## src/rtl/qdec_pkg.sv

```systemverilog
// Shared types and the phase-transition decode function for the quadrature decoder.
// The phase encoding is the raw {A,B} pair, so a synchronized pair can be cast
// directly to phase_e.
package qdec_pkg;

   typedef enum logic [1:0] {
      PH00 = 2'b00,
      PH10 = 2'b10,
      PH11 = 2'b11,
      PH01 = 2'b01
   } phase_e;

   typedef enum logic [1:0] {
      STEP_NONE    = 2'd0,
      STEP_UP      = 2'd1,
      STEP_DOWN    = 2'd2,
      STEP_ILLEGAL = 2'd3
   } step_e;

   // Classify one phase transition.
   // Up order is 00 -> 10 -> 11 -> 01 -> 00, so A leads B.
   // A transition that flips both bits cannot be assigned a direction.
   function automatic step_e decode_step(input phase_e prev, input phase_e curr);
      step_e    result;
      phase_e   up_next;
      result  = STEP_NONE;
      up_next = PH00;
      case (prev)
         PH00:    up_next = PH10;
         PH10:    up_next = PH11;
         PH11:    up_next = PH01;
         PH01:    up_next = PH00;
         default: up_next = PH00;
      endcase
      if (prev == curr) begin
         result = STEP_NONE;
      end else if ((prev ^ curr) == 2'b11) begin
         result = STEP_ILLEGAL;
      end else if (curr == up_next) begin
         result = STEP_UP;
      end else begin
         result = STEP_DOWN;
      end
      return result;
   endfunction

endpackage

```

## src/rtl/qdec_sync.sv

```systemverilog
// Per-channel input synchronizer for the quadrature decoder.
// SYNC_STAGES must be at least 2. The flops carry no reset and sample continuously.
// Optional macro QDEC_GLITCH_FILTER_EN adds a two-cycle stability filter behind
// the synchronizer, which adds one cycle of latency.
module qdec_sync #(
   parameter int SYNC_STAGES = 2
) (
   input  logic clk,
   input  logic async_in,
   output logic sync_out
);

   logic [SYNC_STAGES-1:0] sync_q;
   logic [SYNC_STAGES-1:0] sync_d;

   // Shift the raw input one stage deeper into the synchronizer chain.
   always_comb begin
      sync_d = {sync_q[SYNC_STAGES-2:0], async_in};
   end

   // Synchronizer chain register.
   always_ff @(posedge clk) begin
      sync_q <= sync_d;
   end

`ifdef QDEC_GLITCH_FILTER_EN
   logic last_q;
   logic last_d;
   logic held_q;
   logic held_d;
   logic filt;

   // Accept the synchronized value only once it matches the previous cycle's value.
   // Otherwise keep presenting the last accepted value.
   always_comb begin
      last_d   = sync_q[SYNC_STAGES-1];
      filt     = (sync_q[SYNC_STAGES-1] == last_q) ? sync_q[SYNC_STAGES-1] : held_q;
      held_d   = filt;
      sync_out = filt;
   end

   // Filter history and accepted-value registers.
   always_ff @(posedge clk) begin
      last_q <= last_d;
      held_q <= held_d;
   end
`else
   // Without the filter, the last synchronizer stage drives the decoder directly.
   always_comb begin
      sync_out = sync_q[SYNC_STAGES-1];
   end
`endif

endmodule

```

## src/rtl/quad_decoder.sv

```systemverilog
// Quadrature decoder with a loadable wrap-around position counter.
// A/B are synchronized, and each phase change is compared against the previous phase.
// The result is a step/dir/err event that also drives the counter.
// Optional macro QDEC_GLITCH_FILTER_EN enables the input stability filter in qdec_sync.
module quad_decoder
   import qdec_pkg::*;
#(
   parameter int WIDTH       = 4,
   parameter int SYNC_STAGES = 2
) (
   input  logic             clk,
   input  logic             rst,
   input  logic             ch_a,
   input  logic             ch_b,
   input  logic             load_n,
   input  logic [WIDTH-1:0] data_load,
   input  logic             ce,
   output logic [WIDTH-1:0] count_out,
   output logic             step,
   output logic             dir,
   output logic             err,
   output logic             max_count,
   output logic             zero
);

   logic             a_sync;
   logic             b_sync;
   phase_e           curr_phase;
   step_e            step_kind;

   phase_e           prev_q;
   phase_e           prev_d;
   logic [WIDTH-1:0] count_q;
   logic [WIDTH-1:0] count_d;
   logic             step_q;
   logic             step_d;
   logic             dir_q;
   logic             dir_d;
   logic             err_q;
   logic             err_d;

   qdec_sync #(.SYNC_STAGES(SYNC_STAGES)) u_sync_a (
      .clk      (clk),
      .async_in (ch_a),
      .sync_out (a_sync)
   );

   qdec_sync #(.SYNC_STAGES(SYNC_STAGES)) u_sync_b (
      .clk      (clk),
      .async_in (ch_b),
      .sync_out (b_sync)
   );

   // Form the current phase, then derive the next phase/counter/event state.
   // A load takes priority over counting, but the decoded step still pulses.
   always_comb begin
      curr_phase = phase_e'({a_sync, b_sync});
      step_kind  = decode_step(prev_q, curr_phase);
      prev_d     = curr_phase;
      step_d     = (step_kind == STEP_UP) || (step_kind == STEP_DOWN);
      err_d      = (step_kind == STEP_ILLEGAL);
      dir_d      = dir_q;
      if (step_kind == STEP_UP) begin
         dir_d = 1'b1;
      end else if (step_kind == STEP_DOWN) begin
         dir_d = 1'b0;
      end
      count_d = count_q;
      if (!load_n) begin
         count_d = data_load;
      end else if (ce && (step_kind == STEP_UP)) begin
         count_d = count_q + WIDTH'(1);
      end else if (ce && (step_kind == STEP_DOWN)) begin
         count_d = count_q - WIDTH'(1);
      end
   end

   // State register. Reset tracks the live phase so no event appears on release.
   always_ff @(posedge clk) begin
      if (rst) begin
         prev_q  <= curr_phase;
         count_q <= '0;
         step_q  <= 1'b0;
         dir_q   <= 1'b0;
         err_q   <= 1'b0;
      end else begin
         prev_q  <= prev_d;
         count_q <= count_d;
         step_q  <= step_d;
         dir_q   <= dir_d;
         err_q   <= err_d;
      end
   end

   // Drive outputs from registered state; the flags decode the position value directly.
   always_comb begin
      count_out = count_q;
      step      = step_q;
      dir       = dir_q;
      err       = err_q;
      zero      = (count_q == '0);
      max_count = (count_q == '1);
   end

endmodule

```

## config.mk

```make
export PLATFORM = ihp-sg13g2
export DESIGN_NAME = quad_decoder
export DESIGN_NICKNAME = d
export VERILOG_FILES = /design/src/rtl/qdec_pkg.sv /design/src/rtl/qdec_sync.sv /design/src/rtl/quad_decoder.sv
export SDC_FILE = /design/constraint.sdc
export NUM_CORES = 1
export LEC_CHECK = 0
export ABC_AREA = 1
export BUFFER_PORTS_ARGS = -buffer_cell sg13g2_buf_2
export CORE_MARGIN = 20
export CORE_UTILIZATION = 30
export DETAILED_ROUTE_END_ITERATION = 6
export PLACE_DENSITY = 0.64
export SLEW_MARGIN = 25
export SYNTH_ARGS = -nofsm -noshare
export SYNTH_HDL_FRONTEND = slang
export SYNTH_SLANG_ARGS = --single-unit
```

## constraint.sdc

```tcl
create_clock -name clk -period 1 [get_ports clk]
set_input_delay 0 -clock clk [delete_from_list [all_inputs] [get_ports clk]]
set_output_delay 0 -clock clk [all_outputs]
set_load 0.005 [all_outputs]
```

==> impl_metrics.ini, run 1 <==
[clock_tree]
htreeDepth = 1
cts_buffers = 3
cts.sinks = 13
cts_max_path_buffers = 2
root_buffer = buf_2
clk_pin_slew_ps = 70
cts_tree = built
clk-insertion-delay-late_ps = 170

[global_route]
grt_util_metal4 = 0
grt_start_max_net_pins = 8
track_usage = 0.0295
grt_remaining_overflow = 0
grt_antenna_before_repair = 0
grt_use_metal2 = 0.0754
grt_pass1_vias = 576
grt_pass1_wl_um = 3350
grt.busiest_layer = Metal2
grt_util_metal3 = 0.0463

[route]
drc = 0
via_per_inst = 4.52
routedWlPerCell_um = 17.4
dr_total_vias = 561
drt-pass1-iter-count = 3
ant_nets = 0
first_iter_violations = 39
routed_wl_um = 2160

[synth]
synth_top_area_frac = 0.540
synth-compound-area-share = 0.0953
synth_area_leader_cell = dfrbpq_1
synthTopCellsByArea = dfrbpq_1 54%, nand2_1 6.8%, xnor2_1 4.9%, inv_1 4.6%, a21oi_1 4.6%
synth-simple-area-share = 0.238
netlist_instances = 74
synth_comb_area_leader = simple AND/OR/NAND/NOR gates
synthDistinctLibCells = 18
seq_area_frac_synth = 0.540
synth-seq-cells = 13
synth_warnings = 1
syn_area_um2 = 1180
synth-xor-area-share = 0.0739
muxShareOfSynthArea = 0
syn_area_per_cell_um2 = 15.9

[final_layout]
finalNetCount = 135
drive_gt1_frac = 0.323
layout_common_cells = 23 x buf_2, 13 x tiehi, 10 x inv_1, 10 x buf_1, 9 x dfrbpq_1
fill_cells = 229
n_antenna_cell = 0
area_delta_synth_final_pct = 40.5
final_cells = 124
mostFrequentLayoutCell = buf_2
fin_util = 0.468

[setup_path]
path_cells = xor2_1, nand2_2, nor2b_2, inv_1, nor2_1, inv_1, nand3_1, nand3_1, a21oi_1
crit_family = simple AND/OR/NAND/NOR gates
slowest_stage = dfrbpq_2
critPathCaptureType = register
cp.arrival_ps = 1120
cp-start-kind = register
critPathBufInv = 2
cp.required_ps = 1040
slowest_delay_ps = 220
crit_fanout = 4
worstSetupPathType = register to register

[sta]
maxSlewViolCount = 0
hold_viol = 0
fin_setup_tns_ps = -136
final.min_clock_period_ps = 1080
layout_setup_ws_ps = -76.0
finClkSkew_ps = 4.27
setup_viol = 2
finalCritPeriodShare = 1.08
worstMarginPinSlew_ps = 140
rsz0062_at_grt = true
fanout_violations = 0
max-slew-margin-rel = 0.944
hold_ws_ps = 62.6
fmax_ghz = 0.929

[power_and_ir_drop]
power_density_nw_per_um2 = 655
p_int_mw = 0.884
p_sw_mw = 0.200
power_leakage_nw = 124
seq_power_share = 0.692
clockPowerShare = 0.148
peakVddDrop_v = 0.00488
p_sw_frac = 0.185
pwr-share-comb = 0.160

[floorplanning]
num_rows = 15
fp.dieH_um = 103
n_tap_cell = 0
die_x_um = 103
die-area_um2 = 10500
initial_core_util = 0.333
io_pins = 19
core-area_um2 = 3540

[min_path]
hp-class = input port to register

[place]
gp_congestion = 0.493
place_inst = 110
io_buffers = 18
dp_hpwl_um = 1680
dp_worst_setup_slack_ps = -63.3

[run]
cap_violations = 0

[status]
failed_checks = setup timing
status = finished with violations
## synthesized netlist by cell type (all sizes together)
master / instances
nand2: 13
nor2: 7
a21oi: 7
nor3: 1
tiehi: 1
nor2b: 2
nand2b: 3
nor4: 2
xor2: 2
nand3: 5
a22oi: 4
inv: 10
xnor2: 4
dfrbpq: 13
## power groups by stage
stage	sequential [mW]	combinational, mW	clock [mW]
6_report	0.750	0.174	0.161
5_1_grt	0.751	0.195	0.190
4_1_cts	0.749	0.164	0.174
3_5_place_dp	0.759	0.144	0
3_3_place_gp	0.758	0.141	0
2_1_floorplan	0.757	0.0851	0
## worst min-delay path: cells and delay by family
family	cells	cell delay [ps]
AOI/OAI and AO/OA	2	140
buffers and inverters	1	60
## cell type report
cell class                      instances  area (µm²)  share of cell area
Clock buffer                            3        27.2              0.0164
Multi-Input combinational cell         50         506               0.306
Clock inverter                          1        5.44             0.00329
Timing Repair Buffer                   34         319               0.193
Inverter                               10        59.9              0.0361
Tie cell                               13        94.3              0.0570
Sequential cell                        13         644               0.389
## metrics by stage
step | power, mW | instance area (µm²)
global route | 1.14 | 1660
CTS | 1.09 | 1620
global placement | 0.899 | 1470
detailed placement | 0.903 | 1470
floorplan | 0.842 | 1270
finish | 1.08 | 1660
## sequential cells by signal, summed over array words and instances, names as in the netlist
| register | flops |
|---|---|
| step | 1 |
| count_out | 4 |
| prev_q | 2 |
| err | 1 |
| u_sync_a.sync_q | 2 |
| dir | 1 |
| u_sync_b.sync_q | 2 |
## routing by layer
layer	wire length, µm	vias to the layer above
Metal5	0	-
Metal4	23	0
Metal3	847	6
Metal2	1290	218
Metal1	-	337
## what timing repair did
action,4_1_cts,5_1_grt
setup endpoints to repair,4,4
setup buffers,4,2
endpoints found under the hold margin,6,0
pin swaps,7,8
gates resized for setup,7,8
hold buffers,4,0
## worst paths after layout
check	start	end	slack, ps	cells past startpoint
hold / removal	data_load[0]	count_out[0]	60	3
hold reg to reg	u_sync_a.sync_q[0]	u_sync_a.sync_q[1]	210	0
setup reg to reg	prev_q[0]	count_out[3]	-80	9
setup / recovery	prev_q[0]	count_out[3]	-80	9
## logic make-up after synthesis
| family | count (synthesis) |
|---|---|
| buffers and inverters | 10 |
| AO/OA/AOI/OAI | 11 |
| XOR/XNOR | 6 |
| AND/OR/NAND/NOR | 33 |
| flip-flops | 13 |
| other | 1 |
Power figures use the tool's default switching activity.
==> run 2: changes to the inputs <==
==> constraint.sdc (replaced) <==
create_clock -name clk -period 1 [get_ports clk]
set_input_delay 0.05 -clock clk [delete_from_list [all_inputs] [get_ports clk]]
set_output_delay 0.05 -clock clk [all_outputs]
set_load 0.005 [all_outputs]
==> run 2 against run 1 <==
  * The run still ends with setup timing unresolved
  * Design area is 2.0% lower
  * Global-route usage barely moved
  * Sequential power is essentially flat
  * Clock power barely moved
  * Critical path depth rose by 1
  * Total power down 0.41%
  * Via count is 0.18% lower
  * Non-clock buffer count down 2
  * Setup slack better by 3.9 ps
  * Sequential share of layout area up 0.78 points
  * Final cell count decreased by 1.6%
  * Sequential cell count did not move
  * Critical endpoint unchanged
  * Largest power group unchanged
==> impl_metrics.ini, run 2 (synthesis results as in run 1) <==
[floorplanning]
n_tap_cell = 0
die-area_um2 = 10500
num_rows = 15
core-area_um2 = 3540
initial_core_util = 0.333
die_x_um = 103
fp.dieH_um = 103
io_pins = 19

[sta]
max-slew-margin-rel = 0.944
final.min_clock_period_ps = 1070
finalCritPeriodShare = 1.07
finClkSkew_ps = 4.23
rsz0062_at_grt = true
worstMarginPinSlew_ps = 140
fmax_ghz = 0.933
layout_setup_ws_ps = -72.0
hold_ws_ps = 53.8
setup_viol = 2
hold_viol = 0
maxSlewViolCount = 0
fanout_violations = 0

[clock_tree]
cts.sinks = 13
cts_tree = built
root_buffer = buf_2
clk-insertion-delay-late_ps = 170
cts_max_path_buffers = 2
cts_buffers = 3
clk_pin_slew_ps = 70
htreeDepth = 1

[place]
gp_congestion = 0.493
dp_hpwl_um = 1680
io_buffers = 18

[route]
dr_total_vias = 560
routed_wl_um = 2090
drc = 0
ant_nets = 0
drt-pass1-iter-count = 4
routedWlPerCell_um = 17.2
first_iter_violations = 42
via_per_inst = 4.59

[final_layout]
drive_gt1_frac = 0.328
fin_util = 0.459
mostFrequentLayoutCell = buf_2
fill_cells = 232
area_delta_synth_final_pct = 37.7
layout_common_cells = 23 x buf_2, 13 x tiehi, 10 x inv_1, 10 x buf_1, 9 x dfrbpq_1
largest_reg_flops = 4
finalNetCount = 133
n_antenna_cell = 0

[global_route]
grt_pass1_vias = 566
grt_remaining_overflow = 0
grt_antenna_before_repair = 0
track_usage = 0.0290
grt_start_max_net_pins = 8
grt_pass1_wl_um = 3290

[setup_path]
critPathCaptureType = register
crit_fanout = 4
slowest_stage = dfrbpq_2
path_cells = xor2_1, nand2_2, nor2b_2, buf_1, nor2_2, inv_1, nand2_2, nand3_1, nand3_1, a21oi_1
cp-start-kind = register
cp.required_ps = 1040
worstSetupPathType = register to register
slowest_delay_ps = 220
cp.arrival_ps = 1120

[power_and_ir_drop]
power_leakage_nw = 125
power_density_nw_per_um2 = 665
total_power_mw = 1.08
peakVddDrop_v = 0.00488

[min_path]
hp-class = input port to register

[run]
cap_violations = 0

[status]
failed_checks = setup timing
status = finished with violations
[run 2: metal layers]
| layer | GRT usage | share of wire | up-vias | wire, µm |
|---|---|---|---|---|
| Metal5 | 0 | 0 | - | 0 |
| Metal4 | 0 | 0.0091 | 0 | 19 |
| Metal3 | 0.0460 | 0.40 | 4 | 845 |
| Metal2 | 0.0736 | 0.59 | 224 | 1230 |
| Metal1 | - | - | 332 | - |
[run 2: cell type report]
class	instances	area, µm²	area share
Clock buffer	3	27.2	0.0168
Clock inverter	1	5.44	0.00335
Inverter	10	59.9	0.0369
Multi-Input combinational cell	50	506	0.312
Sequential cell	13	644	0.397
Tie cell	13	94.3	0.0581
Timing Repair Buffer	32	287	0.177
[run 2: worst paths after layout]
| check | startpoint | endpoint | cells past startpoint | slack, ps |
|---|---|---|---|---|
| setup / recovery | prev_q[0] | count_out[3] | 10 | -70 |
| hold / removal | rst | count_out[1] | 2 | 50 |
| setup reg to reg | prev_q[0] | count_out[3] | 10 | -70 |
| hold reg to reg | u_sync_a.sync_q[0] | u_sync_a.sync_q[1] | 0 | 210 |
[run 2: metrics by stage]
stage / worst slack, ps / setup TNS (ps) / cells / instance area [µm²]
after floorplan: 24.7 / 0 / 86 / 1270
after global placement: -25.2 / -52.5 / 110 / 1470
after detailed placement: -63.3 / -113 / 110 / 1470
after CTS: -54.7 / -78.4 / 120 / 1590
after global routing: -173 / -436 / 122 / 1620
final: -72.0 / -124 / 122 / 1620
[run 2: repair_timing]
item / in CTS / in global routing
hold buffers: 2 / 0
endpoints found under the hold margin: 2 / 0
gates resized for setup: 7 / 8
pin swaps: 7 / 8
setup buffers: 4 / 2
setup endpoints to repair: 4 / 4
[run 2: report_power, final]
part | switching (mW) | total [mW] | internal [mW]
Sequential | 0.0184 | 0.750 | 0.732
Combinational | 0.0840 | 0.169 | 0.0851
Clock | 0.0977 | 0.161 | 0.0632
Total | 0.200 | 1.08 | 0.880
[run 2: worst max-delay path, delay by kind of cell, from the launching register on]
| kind | cells | cell delay (ps) |
|---|---|---|
| flip-flops | 1 | 220 |
| AND/OR/NAND/NOR | 6 | 390 |
| buffers and inverters | 2 | 150 |
| AO/OA/AOI/OAI | 1 | 70 |
| XOR/XNOR | 1 | 120 |
==> run 3: changes to the inputs <==
--- a/config.mk
+++ b/config.mk
@@ -11,6 +11,7 @@
 export CORE_UTILIZATION = 30
 export DETAILED_ROUTE_END_ITERATION = 6
 export PLACE_DENSITY = 0.64
+export SKIP_CTS_REPAIR_TIMING = 1
 export SLEW_MARGIN = 25
 export SYNTH_ARGS = -nofsm -noshare
 export SYNTH_HDL_FRONTEND = slang
==> run 3 against run 2 <==
  * The flow still finishes with violations (setup timing)
  * First-iteration DRC count is 38% lower
  * Via count is 2.9% lower
  * Critical path depth is 1 lower
  * Final cell count is 3.3% lower
  * Total power is 0.69% lower
  * Sequential power hardly changed
  * Worst hold slack worse by 2.8 ps
  * Utilization is 1.1 points lower
  * Critical endpoint unchanged
  * Largest power group unchanged
  * Highest routed layer unchanged
==> impl_metrics.ini, run 3 (synthesis results as in run 1) <==
[clock_tree]
htreeDepth = 1
root_buffer = buf_2
cts_max_path_buffers = 2
cts_buffers = 3
clk-insertion-delay-late_ps = 170
clk_pin_slew_ps = 70
cts_tree = built
cts.sinks = 13

[sta]
finalCritPeriodShare = 1.04
setup_viol = 2
fanout_violations = 0
hold_ws_ps = 51.0
final.min_clock_period_ps = 1040
fmax_ghz = 0.961
finClkSkew_ps = 5.50
max-slew-margin-rel = 0.944
rsz0062_at_grt = true
worstMarginPinSlew_ps = 140
layout_setup_ws_ps = -40.7
maxSlewViolCount = 0
hold_viol = 0

[final_layout]
largest_reg_flops = 4
fin_util = 0.448
finalNetCount = 129
seq_area_um2 = 644
fill_cells = 235
n_antenna_cell = 0
drive_gt1_frac = 0.322
area_delta_synth_final_pct = 34.5
mostFrequentLayoutCell = buf_2
layout_common_cells = 22 x buf_2, 13 x tiehi, 10 x inv_1, 9 x dfrbpq_1, 8 x nand2_1
multi_input_area_um2 = 503
stdcell_area_um2 = 1590

[place]
place_area_um2 = 1470
io_buffers = 18
gp_congestion = 0.493
dp_hpwl_um = 1680

[global_route]
grt_pass1_wl_um = 3250
track_usage = 0.0287
grt_remaining_overflow = 0
grt_pass1_vias = 556
grt_start_max_net_pins = 8
grt_antenna_before_repair = 0

[route]
routed_wl_um = 2050
drt-metal2-wl_um = 1200
wl_metal3_um = 818
dr_wl_metal4_um = 29
first_iter_violations = 26
routedWlPerCell_um = 17.4
dr_total_vias = 544
drt-pass1-iter-count = 4
via_per_inst = 4.61
drc = 0
ant_nets = 0

[status]
status = finished with violations
failed_checks = setup timing

[power_and_ir_drop]
peakVddDrop_v = 0.00504
power_density_nw_per_um2 = 677
power_leakage_nw = 126
total_power_mw = 1.07

[setup_path]
cp-start-kind = register
worstSetupPathType = register to register
r2r_slack_ps = -40
critPathCaptureType = register
cp.required_ps = 1050
crit_fanout = 4
cp.arrival_ps = 1090

[min_path]
hp-class = input port to register

[floorplanning]
io_pins = 19
die_x_um = 103
core-area_um2 = 3540
num_rows = 15
initial_core_util = 0.333
n_tap_cell = 0
die-area_um2 = 10500
fp.dieH_um = 103

[run]
cap_violations = 0
-- run 3: stage by stage --
stage | std cells | setup TNS (ps) | setup WS [ps]
floorplan | 86 | 0 | 24.7
global route | 118 | -466 | -163
global placement | 110 | -52.5 | -25.2
finish | 118 | -64.9 | -40.7
CTS | 114 | -242 | -98.1
detailed placement | 110 | -113 | -63.3
-- run 3: power breakdown --
group / switching (mW) / total, mW / internal, mW
logic: 0.0811 / 0.160 / 0.0792
clock network: 0.0989 / 0.162 / 0.0632
registers: 0.0186 / 0.750 / 0.732
total: 0.199 / 1.07 / 0.874
-- run 3: path summary, 6_finish.rpt --
kind,from,end,depth (start not counted)
worst max-delay path,prev_q[0],count_out[3],9
worst min-delay path,rst,count_out[1],2
worst max register to register,prev_q[0],count_out[3],9
worst min register to register,u_sync_a.sync_q[0],u_sync_a.sync_q[1],0
-- run 3: per-layer routing --
metal   track usage  vias to the layer above  share of wire
Metal1            -                      324              -
Metal4            0                        0          0.014
Metal2       0.0704                      212           0.59
Metal3       0.0473                        8           0.40
Metal5            0                        -              0
-- run 3: area by class of cell --
class	instances	share of cell area
clock inverters	1	0.00343
tie cells	13	0.0595
repair buffers	28	0.161
flip-flops and latches	13	0.406
clock buffers	3	0.0172
inverters	10	0.0355
multi-input cells	50	0.317
-- run 3: critical path, cell delays in order (launching register included) --
cell and delay (ps):
dfrbpq_2 220, xor2_1 120, nand2_2 70, nor2b_2 100, nor2_2 60, a21oi_2 100, nand2_2 70, nand3_1 40
nand3_1 70, a21oi_1 70
